**src/rtl/mac_accumulator_pkg.sv**
```systemverilog
// ---------------------------------------------------------------------------
// Package: ABC_parameter
//
// Shared parameters for the multiply-add pipeline and its accumulator stage.
//   WIDTH        operand width of the a*b+c stage; its product is 2*WIDTH bits
//   N_ACC        default number of samples summed into one accumulator result
//   acc_state_t  accumulator FSM state: ACC (summing) / FULL (result pending)
// ---------------------------------------------------------------------------
package ABC_parameter;

    localparam int WIDTH = 8;
    localparam int N_ACC = 4;

    typedef enum logic {
        ACC  = 1'b0,
        FULL = 1'b1
    } acc_state_t;

endpackage : ABC_parameter

```
**src/rtl/mac_accumulator.sv**
```systemverilog
// ---------------------------------------------------------------------------
// Module: mac_accumulator
//
// Sums N_ACC consecutive accepted product samples from the multiply-add stage
// and presents each sum on a valid/ready output. A pending result stalls the
// input only while the consumer is not taking it; a handoff and a new accept
// can share one cycle, so throughput is one sample per clock.
//
// Ports
//   clk        in   rising-edge clock
//   reset      in   asynchronous, active-low; clears all state
//   clear      in   synchronous abort of the partial sum and any pending result
//   in_valid   in   in_data is valid this cycle
//   in_data    in   2*WIDTH-bit product sample
//   in_ready   out  sample is accepted at this edge if in_valid is also high
//   out_valid  out  out_data holds a completed sum
//   out_data   out  OW-bit sum of N_ACC samples
//   out_ready  in   consumer takes out_data this cycle
//   busy       out  partial sum in progress
// ---------------------------------------------------------------------------
module mac_accumulator
    import ABC_parameter::*;
#(
    parameter int WIDTH = ABC_parameter::WIDTH,
    parameter int N_ACC = ABC_parameter::N_ACC
) (
    input  logic                                  clk,
    input  logic                                  reset,
    input  logic                                  clear,
    input  logic                                  in_valid,
    input  logic [2*WIDTH-1:0]                    in_data,
    output logic                                  in_ready,
    output logic                                  out_valid,
    output logic [2*WIDTH+$clog2(N_ACC)-1:0]      out_data,
    input  logic                                  out_ready,
    output logic                                  busy
);

    // Result width: N_ACC * (2^(2*WIDTH) - 1) always fits, so adds never wrap.
    localparam int OW = 2*WIDTH + $clog2(N_ACC);
    localparam int CW = $clog2(N_ACC);

    localparam logic [CW-1:0] CNT_LAST = CW'(N_ACC - 1);
    localparam logic [CW-1:0] CNT_ONE  = CW'(1);

    acc_state_t    state_q, state_d;
    logic [OW-1:0] acc_q, acc_d;
    logic [CW-1:0] cnt_q, cnt_d;
    logic [OW-1:0] out_data_q, out_data_d;
    logic          out_valid_q, out_valid_d;

    logic [OW-1:0] sample_ext;
    logic          accept;

    assign sample_ext = OW'(in_data);

    // In FULL the input is open only when the pending result leaves this cycle,
    // which is what lets a handoff and a new accept share one edge.
    assign in_ready = !clear && ((state_q == ACC) || out_ready);
    assign accept   = in_valid && in_ready;

    // NOTE: every always_comb output gets a default first so that no path
    // leaves a signal unassigned and infers a latch.
    always_comb begin
        state_d     = state_q;
        acc_d       = acc_q;
        cnt_d       = cnt_q;
        out_data_d  = out_data_q;
        out_valid_d = out_valid_q;

        if (clear) begin
            state_d     = ACC;
            acc_d       = '0;
            cnt_d       = '0;
            out_valid_d = 1'b0;
        end else begin
            unique case (state_q)
                ACC: begin
                    if (accept) begin
                        if (cnt_q == CNT_LAST) begin
                            out_data_d  = acc_q + sample_ext;
                            out_valid_d = 1'b1;
                            acc_d       = '0;
                            cnt_d       = '0;
                            state_d     = FULL;
                        end else begin
                            acc_d = acc_q + sample_ext;
                            cnt_d = cnt_q + CNT_ONE;
                        end
                    end
                end
                FULL: begin
                    if (out_ready) begin
                        out_valid_d = 1'b0;
                        state_d     = ACC;
                        // Sample accepted alongside the handoff starts the next sum.
                        if (in_valid) begin
                            acc_d = sample_ext;
                            cnt_d = CNT_ONE;
                        end
                    end
                end
                default: state_d = ACC;
            endcase
        end
    end

    // NOTE: sequential state uses non-blocking assignments so every flop
    // samples its _d value from before the edge, independent of block order.
    always_ff @(posedge clk or negedge reset) begin
        if (!reset) begin
            state_q     <= ACC;
            acc_q       <= '0;
            cnt_q       <= '0;
            out_data_q  <= '0;
            out_valid_q <= 1'b0;
        end else begin
            state_q     <= state_d;
            acc_q       <= acc_d;
            cnt_q       <= cnt_d;
            out_data_q  <= out_data_d;
            out_valid_q <= out_valid_d;
        end
    end

    assign out_valid = out_valid_q;
    assign out_data  = out_data_q;
    assign busy      = (cnt_q != '0);

endmodule : mac_accumulator

```
**config.mk**
```make
export PLATFORM = asap7
export DESIGN_NAME = mac_accumulator
export DESIGN_NICKNAME = d
export VERILOG_FILES = /design/src/rtl/mac_accumulator_pkg.sv /design/src/rtl/mac_accumulator.sv
export SDC_FILE = /design/constraint.sdc
export NUM_CORES = 1
export LEC_CHECK = 0
export ABC_AREA = 1
export BUFFER_PORTS_ARGS = -buffer_cell BUFx2_ASAP7_75t_R
export CORE_MARGIN = 1
export CORE_UTILIZATION = 45
export CORNER = BC
export DETAILED_ROUTE_END_ITERATION = 8
export PLACE_DENSITY_LB_ADDON = 0.1
export SYNTH_ARGS = -nofsm -noshare
export SYNTH_HDL_FRONTEND = slang
export SYNTH_SLANG_ARGS = --single-unit
```
**constraint.sdc**
```tcl
# times in ps, capacitances in fF
create_clock -name clk -period 290 [get_ports clk]
set_clock_uncertainty 20 [all_clocks]
set_input_delay 29 -clock clk [delete_from_list [all_inputs] [get_ports clk]]
set_output_delay 29 -clock clk [all_outputs]
set_load 3 [all_outputs]
```
==> impl_metrics.tcl, run 1 <==
set metrics [dict create \
    place_inst 516 \
    place_hpwl_um 691 \
    worstSetupEndpointType "register" \
    grt_pass1_vias 3198 \
    clock-sinks 40 \
    grt_pass1_wl_um 1490 \
    yosysSeqAreaShare_pct 32.1 \
    final_layout_size_suffix_gt1_share_pct 30.5 \
    violations "negative hold slack" \
    core.rowCount 37 \
    grt_usage_pct 7.69 \
    grt_max_degree 41 \
    final-setup-viol-count 0 \
    outcome "finished, violations left" \
    yosys_warnings 1 \
    worstPathCellList "NOR2x2 > FAx1 > INVx1 > OAI21x1 > AOI21x1 > NAND2x2 > NAND2x2 > NAND2x1 > NAND2x1 > XOR2x2 > OAI21x1" \
    synth-xor-area-share_pct 12.1 \
    start_util_pct 46.3 \
    fin_crit_sh_pct 85.9 \
    synth_simple_gate_area_share_pct 21.6 \
    drc 0 \
    period_minus_slack_ps 249 \
    io_pins 42 \
    first_iter_violations 62 \
    path_clk_slew_ps 29 \
    synth_flop_cell "DFFASRHQNx1" \
    worstPathArrival_ps 257 \
    ant_nets 0 \
    avgSynthCellArea_um2 0.129 \
    die_x_um 12.2 \
    drv_cap 0 \
    rsz0062_at_grt "false" \
    core_um2 102 \
    crit_fanout 4 \
    whs_ps -1.72 \
    clock_latency_ps 41 \
    syn_to_final_growth_pct 21.4 \
    wire_per_inst_um 1.59 \
    dieArea_um2 150 \
    tightest_slew_ps 140 \
    cts_resized 0 \
    vias 3274 \
    slew_viol_final 0 \
    power_density_mw_per_mm2 14100 \
    cts_setup_buffers 0 \
    finalHoldViolCount 5 \
    use_m4_pct 1.82 \
    p_leak_nw 30.9 \
    synth.distinct_cells 32 \
    grtUsagem3_pct 15.5 \
    crit_required_ps 298 \
    netlist_instances 367 \
    slew_headroom_pct 56.1 \
    dieHeight_um 12.2 \
    layout.nets 509 \
    cts_tree "built" \
    ir_drop_uv 4530 \
    tns_ps 0 \
    hold_buffers 38 \
    criticalPathCategory "register to register" \
    cts_inserted_buffers 5 \
    synth_compound_gate_area_share_pct 24.4 \
    r2r_cells 11 \
    drt-total-wl_um 891 \
    grtUsagem2_pct 18.1 \
    n_antenna_cell 0 \
    slowest_stage "DFFASRHQNx1" \
    io_buffers 41 \
    yosys.area_share.adder_pct 0.432 \
    min_path_type "primary input to async pin" \
    viasPerCell 5.83 \
    clockBufferDepth 2 \
    syn-cell-area_um2 47.2 \
    cp-start-kind "register" \
    synth_comb_area_leader "compound AO/OA/AOI/OAI gates" \
    top_usage_layer "M2" \
    final_cells 562 \
    grt_overflow 0 \
    slowest_delay_ps 62 \
    htreeDepth 2 \
    place_congestion 0.528 \
    synth_seq_cells 40 \
    fmax_mhz 4010 \
    drtPass1Iterations 3 \
    clockRootBuffer "BUFx2" \
    async_flop_share_pct 100 \
]
cells by family (layout without fill, tap and decap cells):
kind of cell,after synthesis,in the layout
xor gates and xnor gates,35,35
buffers and inverters,85,167
AOI/OAI and AO/OA,98,98
DFF,40,40
other,1,40
adders and majority gates,1,1
and+or+nand+nor,107,107
flip-flops by register name, summed over array words and instances, names as in the netlist:
name	cells
acc_q	18
cnt_q	2
out_data	18
out_valid	1
state_q	1
where the power goes:
part | switching (W) | internal [W] | total [W] | leakage (nW)
combinational | 0.000223 | 0.000167 | 0.000390 | 25.8
clock | 0.0000726 | 0.0000855 | 0.000158 | 0.826
sequential | 0.0000295 | 0.000233 | 0.000262 | 4.34
total | 0.000325 | 0.000485 | 0.000811 | 30.9
routing by layer:
metal  vias to the layer above  part of all wire (%)  wire [um]
M7                           -                     0          0
M2                        1798                    41        369
M5                           0                   2.9         26
M3                         114                    49        439
M4                          27                   6.2         55
M6                           0                     0          0
M1                        1335                     -          -
path summary, 6_finish.rpt:
check	start	end	slack, ps
setup reg to reg	acc_q[0]	acc_q[12]	41
hold reg to reg	out_valid	out_valid	28
min in group clk	in_data[9]	acc_q[9]	8
max in group asynchronous	reset	acc_q[4]	218
setup / recovery	acc_q[0]	acc_q[12]	41
hold / removal	reset	acc_q[13]	-2
worst max-delay path, delay by kind of cell, from the launching register on:
kind,cells,cell delay [ps]
and+or+nand+nor,5,59
adders and majority gates,1,14
buffers and inverters,1,15
AOI/OAI and AO/OA,3,40
DFF,1,62
xor gates and xnor gates,1,23
stage by stage:
stage / util (%) / total power [W] / setup WS [ps] / hold slack [ps] / cell area, um^2
CTS: 56.2 / 0.000818 / 40.6 / 1.30 / 57.3
floorplan: - / 0.000563 / 57.6 / -7.90 / 48.9
finish: 56.2 / 0.000811 / 40.8 / -1.72 / 57.3
detailed placement: 52.5 / 0.000649 / 45.7 / 27.6 / 53.5
global placement: 52.5 / 0.000649 / 47.7 / 27.3 / 53.5
global route: 56.2 / 0.000845 / 33.0 / 1.23 / 57.3
cell usage after synthesis, types with 2 or more instances:
master	count	area share [%]
OA21x2	4	0.86
AO32x1	2	0.49
AOI22x1	11	3.4
AND2x2	4	0.74
AO21x2	2	0.43
NAND2x1	39	7.2
AO21x1	15	2.8
AO221x1	6	1.9
AOI21x1	29	7.2
INVx1	68	6.3
BUFx6f	3	0.93
NOR2x1	49	9.1
OAI22x1	2	0.62
OAI21x1	26	6.4
NOR2x2	3	0.93
XOR2x2	20	6.8
XNOR2x1	5	1.9
NAND3x1	2	0.68
XNOR2x2	9	3.1
INVx2	7	0.86
NAND2x2	7	2.2
BUFx3	5	0.93
DFFASRHQNx1	40	32
layout make-up:
| type | instances | area [um^2] |
|---|---|---|
| Fill cell | 635 | 44.6 |
| Tap cell | 74 | 2.16 |
| Timing Repair Buffer | 83 | 6.17 |
| Tie cell | 40 | 1.75 |
| Inverter | 76 | 3.46 |
| Sequential cell | 40 | 15.2 |
| Multi-Input combinational cell | 241 | 27.6 |
| Clock buffer | 8 | 1.01 |
layout by cell type (no fill, tap or decap), drive strengths merged:
| cell type | count |
|---|---|
| BUF | 91 |
| INV | 76 |
| NOR2 | 52 |
| NAND2 | 46 |
| DFFASRHQN | 40 |
| TIEHI | 40 |
| AOI21 | 29 |
| OAI21 | 26 |
| XOR2 | 21 |
| AO21 | 17 |
| XNOR2 | 14 |
| AOI22 | 11 |
| AO221 | 6 |
| OA21 | 4 |
| AND2 | 4 |
| OAI22 | 2 |
| NAND3 | 2 |
| AO32 | 2 |
| AND4 | 1 |
| NOR3 | 1 |
| AOI211 | 1 |
| AND3 | 1 |
| FA | 1 |
(Power assumes the default switching activity.)
==> run 2: changes to the inputs <==
--- a/config.mk
+++ b/config.mk
@@ -8,7 +8,7 @@
 export ABC_AREA = 1
 export BUFFER_PORTS_ARGS = -buffer_cell BUFx2_ASAP7_75t_R
 export CORE_MARGIN = 1
-export CORE_UTILIZATION = 45
+export CORE_UTILIZATION = 60
 export CORNER = BC
 export DETAILED_ROUTE_END_ITERATION = 8
 export PLACE_DENSITY_LB_ADDON = 0.1
==> run 2 against run 1 <==
Net effect:
- the run now ends clean
- sequential share of layout area is 0.47 points higher
- combinational power is 1% lower
- die area is 21% lower
- first-iteration DRC count is 85% higher
- sequential power hardly changed
- hold slack better by 2.9 ps
- worst setup slack worse by 6.7 ps
- maximum frequency is 2.6% lower
- final cell count is 2.8% lower
==> impl_metrics.tcl, run 2 (synthesis gave the netlist of run 1 again) <==
set metrics [dict create \
    outcome "finished clean" \
    rsz0062_at_grt "false" \
    final-setup-viol-count 0 \
    worstPathCellList "INVx2 > FAx1 > INVx1 > OAI21x1 > AOI21x1 > NAND2x2 > NAND2x2 > NAND2x1 > NAND2x1 > XOR2x2 > AOI21x1" \
    die_x_um 10.9 \
    dieHeight_um 10.9 \
    drt-total-wl_um 839 \
    fin_crit_sh_pct 88.2 \
    hold_path_end "acc_q[12]" \
    finalHoldViolCount 0 \
    place_hpwl_um 657 \
    final_cell_mix "BUFx2 (81), INVx1 (68), NOR2x1 (49)" \
    cts_resized 0 \
    grt_overflow 0 \
    power_density_mw_per_mm2 13600 \
    final_layout_size_suffix_gt1_share_pct 29.7 \
    htreeDepth 2 \
    crit_required_ps 297 \
    regToRegEndpoint "out_data[12]" \
    use_m4_pct 2.14 \
    tightest_slew_ps 133 \
    worstSetupEndpointType "register" \
    n_antenna_cell 0 \
    clock_latency_ps 39 \
    wl_m3_um 434 \
    vias 3314 \
    place_area_um2 53.2 \
    crit_fanout 5 \
    grtUsagem2_pct 20.4 \
    slew_viol_final 0 \
    layout.nets 504 \
    start_util_pct 62.1 \
    ant_nets 0 \
    syn_to_final_growth_pct 19.2 \
    crit_buf_inv 2 \
    core.rowCount 32 \
    top_usage_layer "M2" \
    cts_inserted_buffers 5 \
    core_um2 76.0 \
    path_delay_family "flip-flops" \
    grtUsagem3_pct 19.1 \
    period_minus_slack_ps 256 \
    min_from "in_data[12]" \
    place_congestion 0.557 \
    grt_pass1_vias 3111 \
    cts_tree "built" \
    slew_headroom_pct 58.4 \
    cp-start-kind "register" \
    slowest_delay_ps 63 \
    grt_pass1_wl_um 1420 \
    grt_usage_pct 9.11 \
    final_common_cell "BUFx2" \
    clockBufferDepth 2 \
    pre_cts_slack_ps 39.2 \
    grt_max_degree 41 \
    cp_num_cells 11 \
    worstPathArrival_ps 262 \
    drc 0 \
    dieArea_um2 118 \
    r2r_cells 11 \
    io_buffers 41 \
    ir_drop_uv 3300 \
    crit_start "acc_q[1]" \
    slowest_stage "DFFASRHQNx1" \
    viasPerCell 6.07 \
    drt-m2-wl_um 306 \
    fmax_mhz 3910 \
    hold_buffers 33 \
    fin_area_um2 56.3 \
    first_iter_violations 115 \
    wire_per_inst_um 1.54 \
    tns_ps 0 \
    min_path_type "primary input to register" \
    drtPass1Iterations 3 \
    path_clk_slew_ps 27 \
    p_leak_nw 30.3 \
    wl_m4_um 68 \
    criticalPathCategory "register to register" \
    cts_setup_buffers 0 \
    rrSetupSlack_ps 34 \
    hold_depth 4 \
    clockRootBuffer "BUFx2" \
    drv_cap 0 \
    clock-sinks 40 \
    r2r-start "acc_q[1]" \
    io_pins 42 \
    setup_ws_ps 34.1 \
]
-- run 2: tightest hold or removal path, cell delays in order --
cell and delay, ps:
BUFx2 10, BUFx2 19, AOI22x1 11, OAI21x1 6
-- run 2: worst max-delay path by stage --
| stage | to |
|---|---|
| after CTS | out_data[12] |
| after floorplan | acc_q[12] |
| after detailed placement | acc_q[14] |
| after global placement | acc_q[14] |
| after global routing | acc_q[14] |
| final | out_data[12] |
-- run 2: where the power goes --
| group | total (W) | switching [W] | internal [W] |
|---|---|---|---|
| registers | 0.000263 | 0.0000304 | 0.000233 |
| logic | 0.000386 | 0.000220 | 0.000166 |
| clock network | 0.000118 | 0.0000672 | 0.0000511 |
-- run 2: per-stage QoR --
stage	power [W]	std cells	hold WS, ps	utilization, %
after floorplan	0.000563	406	-7.90	-
after global placement	0.000643	505	26.7	69.9
after detailed placement	0.000646	505	26.9	69.9
after CTS	0.000771	545	0.103	73.9
after global routing	0.000796	546	0.108	74.0
final	0.000767	546	1.20	74.0
-- run 2: cell type report --
class,instances,area [um^2]
Clock buffer,7,0.671
Fill cell,416,19.7
Inverter,76,3.46
Multi-Input combinational cell,241,27.6
Sequential cell,40,15.2
Tap cell,64,1.87
Tie cell,40,1.75
Timing Repair Buffer,78,5.79
-- run 2: metal layers --
layer	up-vias	share of wire (%)
M2	1782	36
M3	176	52
M4	28	8.1
M7	-	0
M6	0	0
M5	0	3.5
M1	1328	-
==> run 3: changes to the inputs <==
--- a/config.mk
+++ b/config.mk
@@ -5,10 +5,9 @@
 export SDC_FILE = /design/constraint.sdc
 export NUM_CORES = 1
 export LEC_CHECK = 0
-export ABC_AREA = 1
 export BUFFER_PORTS_ARGS = -buffer_cell BUFx2_ASAP7_75t_R
 export CORE_MARGIN = 1
-export CORE_UTILIZATION = 60
+export CORE_UTILIZATION = 59
 export CORNER = BC
 export DETAILED_ROUTE_END_ITERATION = 8
 export PLACE_DENSITY_LB_ADDON = 0.1
==> run 3 against run 2 <==
Net effect:
- register-to-register slack got worse by 26 ps
- worst setup slack got worse by 26 ps
- sequential power fell by 35%
- non-clock buffer count fell by 9
- critical path depth fell by 1
- area after synthesis fell by 6.9%
- global-route usage rose by 1.3 points
- final cell count fell by 11%
- via count rose by 4.1%
- largest cell class unchanged
- final area fell by 6.9%
- total power fell by 34%
==> impl_metrics.tcl, run 3 <==
set metrics [dict create \
    outcome "finished clean" \
    viasPerCell 7.11 \
    path_clk_slew_ps 27 \
    core_um2 71.9 \
    switching_share_pct 37.2 \
    htreeDepth 2 \
    fmax_mhz 3550 \
    fin_crit_sh_pct 97.1 \
    slew_viol_final 0 \
    slowest_stage "DFFASRHQNx1" \
    wire_per_inst_um 1.90 \
    clockBufferDepth 2 \
    netlist_instances 319 \
    drtPass1Iterations 4 \
    synth.distinct_cells 41 \
    ir_drop_uv 2810 \
    syn_to_final_growth_pct 19.2 \
    clockRootBuffer "BUFx2" \
    r2r_cells 10 \
    regToRegEndpoint "acc_q[10]" \
    async_flop_share_pct 100 \
    clock_latency_ps 40 \
    synth.top_cell.area_share_pct 34.5 \
    crit_required_ps 296 \
    cts_inserted_buffers 5 \
    grt_pass1_vias 3255 \
    cp-start-kind "register" \
    crit_fanout 6 \
    place_hpwl_um 683 \
    drv_cap 0 \
    rsz0062_at_grt "false" \
    pwr-share-clk_pct 23.5 \
    grt_usage_pct 10.4 \
    grt_overflow 0 \
    synth.most_common_cell "INVx1" \
    clock-sinks 40 \
    worstPathCellList "INVx1 > AND2x2 > FAx1 > INVx1 > OA211x2 > OA31x2 > AO21x2 > AO21x1 > XOR2x2 > AO222x2" \
    finalHoldViolCount 0 \
    grt_max_degree 41 \
    yosysTopAreaCell "DFFASRHQNx1" \
    final_layout_size_suffix_gt1_share_pct 46.6 \
    cts_tree "built" \
    io_buffers 41 \
    io_pins 42 \
    r2r-start "acc_q[0]" \
    power.internal_w 0.000316 \
    tns_ps 0 \
    slowest_delay_ps 46 \
    combPwrFrac_pct 42.8 \
    yosysSeqAreaShare_pct 34.5 \
    ant_nets 0 \
    worst_path_most_repeated_cell "INVx1" \
    tightest_slew_ps 131 \
    vias 3450 \
    place_congestion 0.567 \
    criticalPathCategory "register to register" \
    min_path_type "primary input to async pin" \
    p_leak_nw 30.3 \
    start_util_pct 61.2 \
    synth_seq_cells 40 \
    core.rowCount 31 \
    die_x_um 10.6 \
    rrSetupSlack_ps 9 \
    yosys_warnings 1 \
    final_cell_mix "BUFx2 (69), INVx1 (50), DFFASRHQNx1 (40), TIEHIx1 (40), AND2x2 (37)" \
    synth_flop_cell "DFFASRHQNx1" \
    power_w 0.000504 \
    grt_pass1_wl_um 1510 \
    worstSetupEndpointType "register" \
    p_sw_w 0.000188 \
    period_minus_slack_ps 281 \
    syn-cell-area_um2 44.0 \
    n_antenna_cell 0 \
    dieArea_um2 113 \
    fillCellCount 401 \
    synth.area.top_cells "DFFASRHQNx1 (34%), AND2x2 (7.4%), XNOR2x2 (6.2%)" \
    worstPathArrival_ps 288 \
    drc 0 \
    avgSynthCellArea_um2 0.138 \
    seq_power_share_pct 33.7 \
    first_iter_violations 85 \
    power_density_mw_per_mm2 9620 \
    yosys-top-cells-count "INVx1 (50), DFFASRHQNx1 (40), AND2x2 (37)" \
    final_common_cell "BUFx2" \
    layout.nets 445 \
    slew_headroom_pct 59.0 \
    final-setup-viol-count 0 \
    drt-total-wl_um 922 \
    dieHeight_um 10.6 \
]
run 3: changes by cell type after synthesis, sizes merged, moves of 11 or more:
cell   previous run  this run
XOR2             21         7
AND2              4        37
NOR2             52         4
NAND2            46        10
OA211             0        12
INV              76        51
OAI21            26         5
AOI22            11         0
AOI21            29         3
run 3: area by class of cell:
type                            instances  area (um^2)  share of cell area (%)
Inverter                               51         2.25                    4.28
Timing Repair Buffer                   69         5.12                    9.76
Multi-Input combinational cell        216         25.7                    49.0
Clock buffer                            7        0.671                    1.28
Tie cell                               40         1.75                    3.34
Sequential cell                        40         15.2                    28.9
Tap cell                               62         1.81                    3.45
run 3: worst max path at each step:
stage / start / end / cells past startpoint / slack (ps)
final: acc_q[0] / acc_q[10] / 10 / 9
after global routing: acc_q[0] / acc_q[17] / 10 / 1
after CTS: acc_q[0] / acc_q[10] / 10 / 10
after detailed placement: acc_q[0] / acc_q[10] / 10 / 14
after global placement: acc_q[0] / acc_q[10] / 10 / 18
after floorplan: acc_q[0] / acc_q[10] / 10 / 15
run 3: timing repair:
| item | 4_1_cts | 5_1_grt |
|---|---|---|
| hold buffers | 21 | 1 |
| resized for setup | 0 | 0 |
| setup buffers | 0 | 1 |
| endpoints found under the setup margin | 0 | 3 |
| hold endpoints to repair | 56 | 1 |
run 3: power by group through the flow:
stage,combinational [W],clock [W],sequential [W]
2_1_floorplan,0.000166,0,0.000173
3_3_place_gp,0.000206,0,0.000174
3_5_place_dp,0.000207,0,0.000174
4_1_cts,0.000213,0.000118,0.000170
5_1_grt,0.000225,0.000124,0.000171
6_report,0.000216,0.000118,0.000170
run 3: kinds of logic after synthesis:
family	synth area share [%]
flip-flops	34.5
adder cells (fa/ha/maj)	1.06
buffers and inverters	7.03
other	0.0995
AO/OA/AOI/OAI	30.9
AND/OR/NAND/NOR	17.3
XOR/XNOR	9.15
run 3: metrics by stage:
stage	setup slack (ps)	cell area [um^2]	util [%]	hold slack (ps)	instances
floorplan	15.2	45.7	-	-7.90	358
global placement	17.9	50.1	69.6	23.9	455
detailed placement	13.6	50.1	69.6	23.6	455
CTS	9.55	52.3	72.7	1.41	483
global route	1.19	52.4	72.9	0.847	485
finish	8.55	52.4	72.9	1.11	485
run 3: per-layer routing:
metal	share of wire, %	track usage, %	routed length (um)	up-vias
M6	0	0	0	0
M3	49	21.1	451	271
M1	-	-	-	1293
M5	2.6	2.08	24	0
M2	35	23.9	327	1854
M7	0	0	0	-
M4	13	3.59	119	32
run 3: critical path, delay by kind of cell (launching register included):
family | cells | cell delay (ps)
AOI/OAI and AO/OA | 5 | 114
xor gates and xnor gates | 1 | 25
adders and majority gates | 1 | 25
buffers and inverters | 2 | 17
DFF | 1 | 46
and+or+nand+nor | 1 | 18
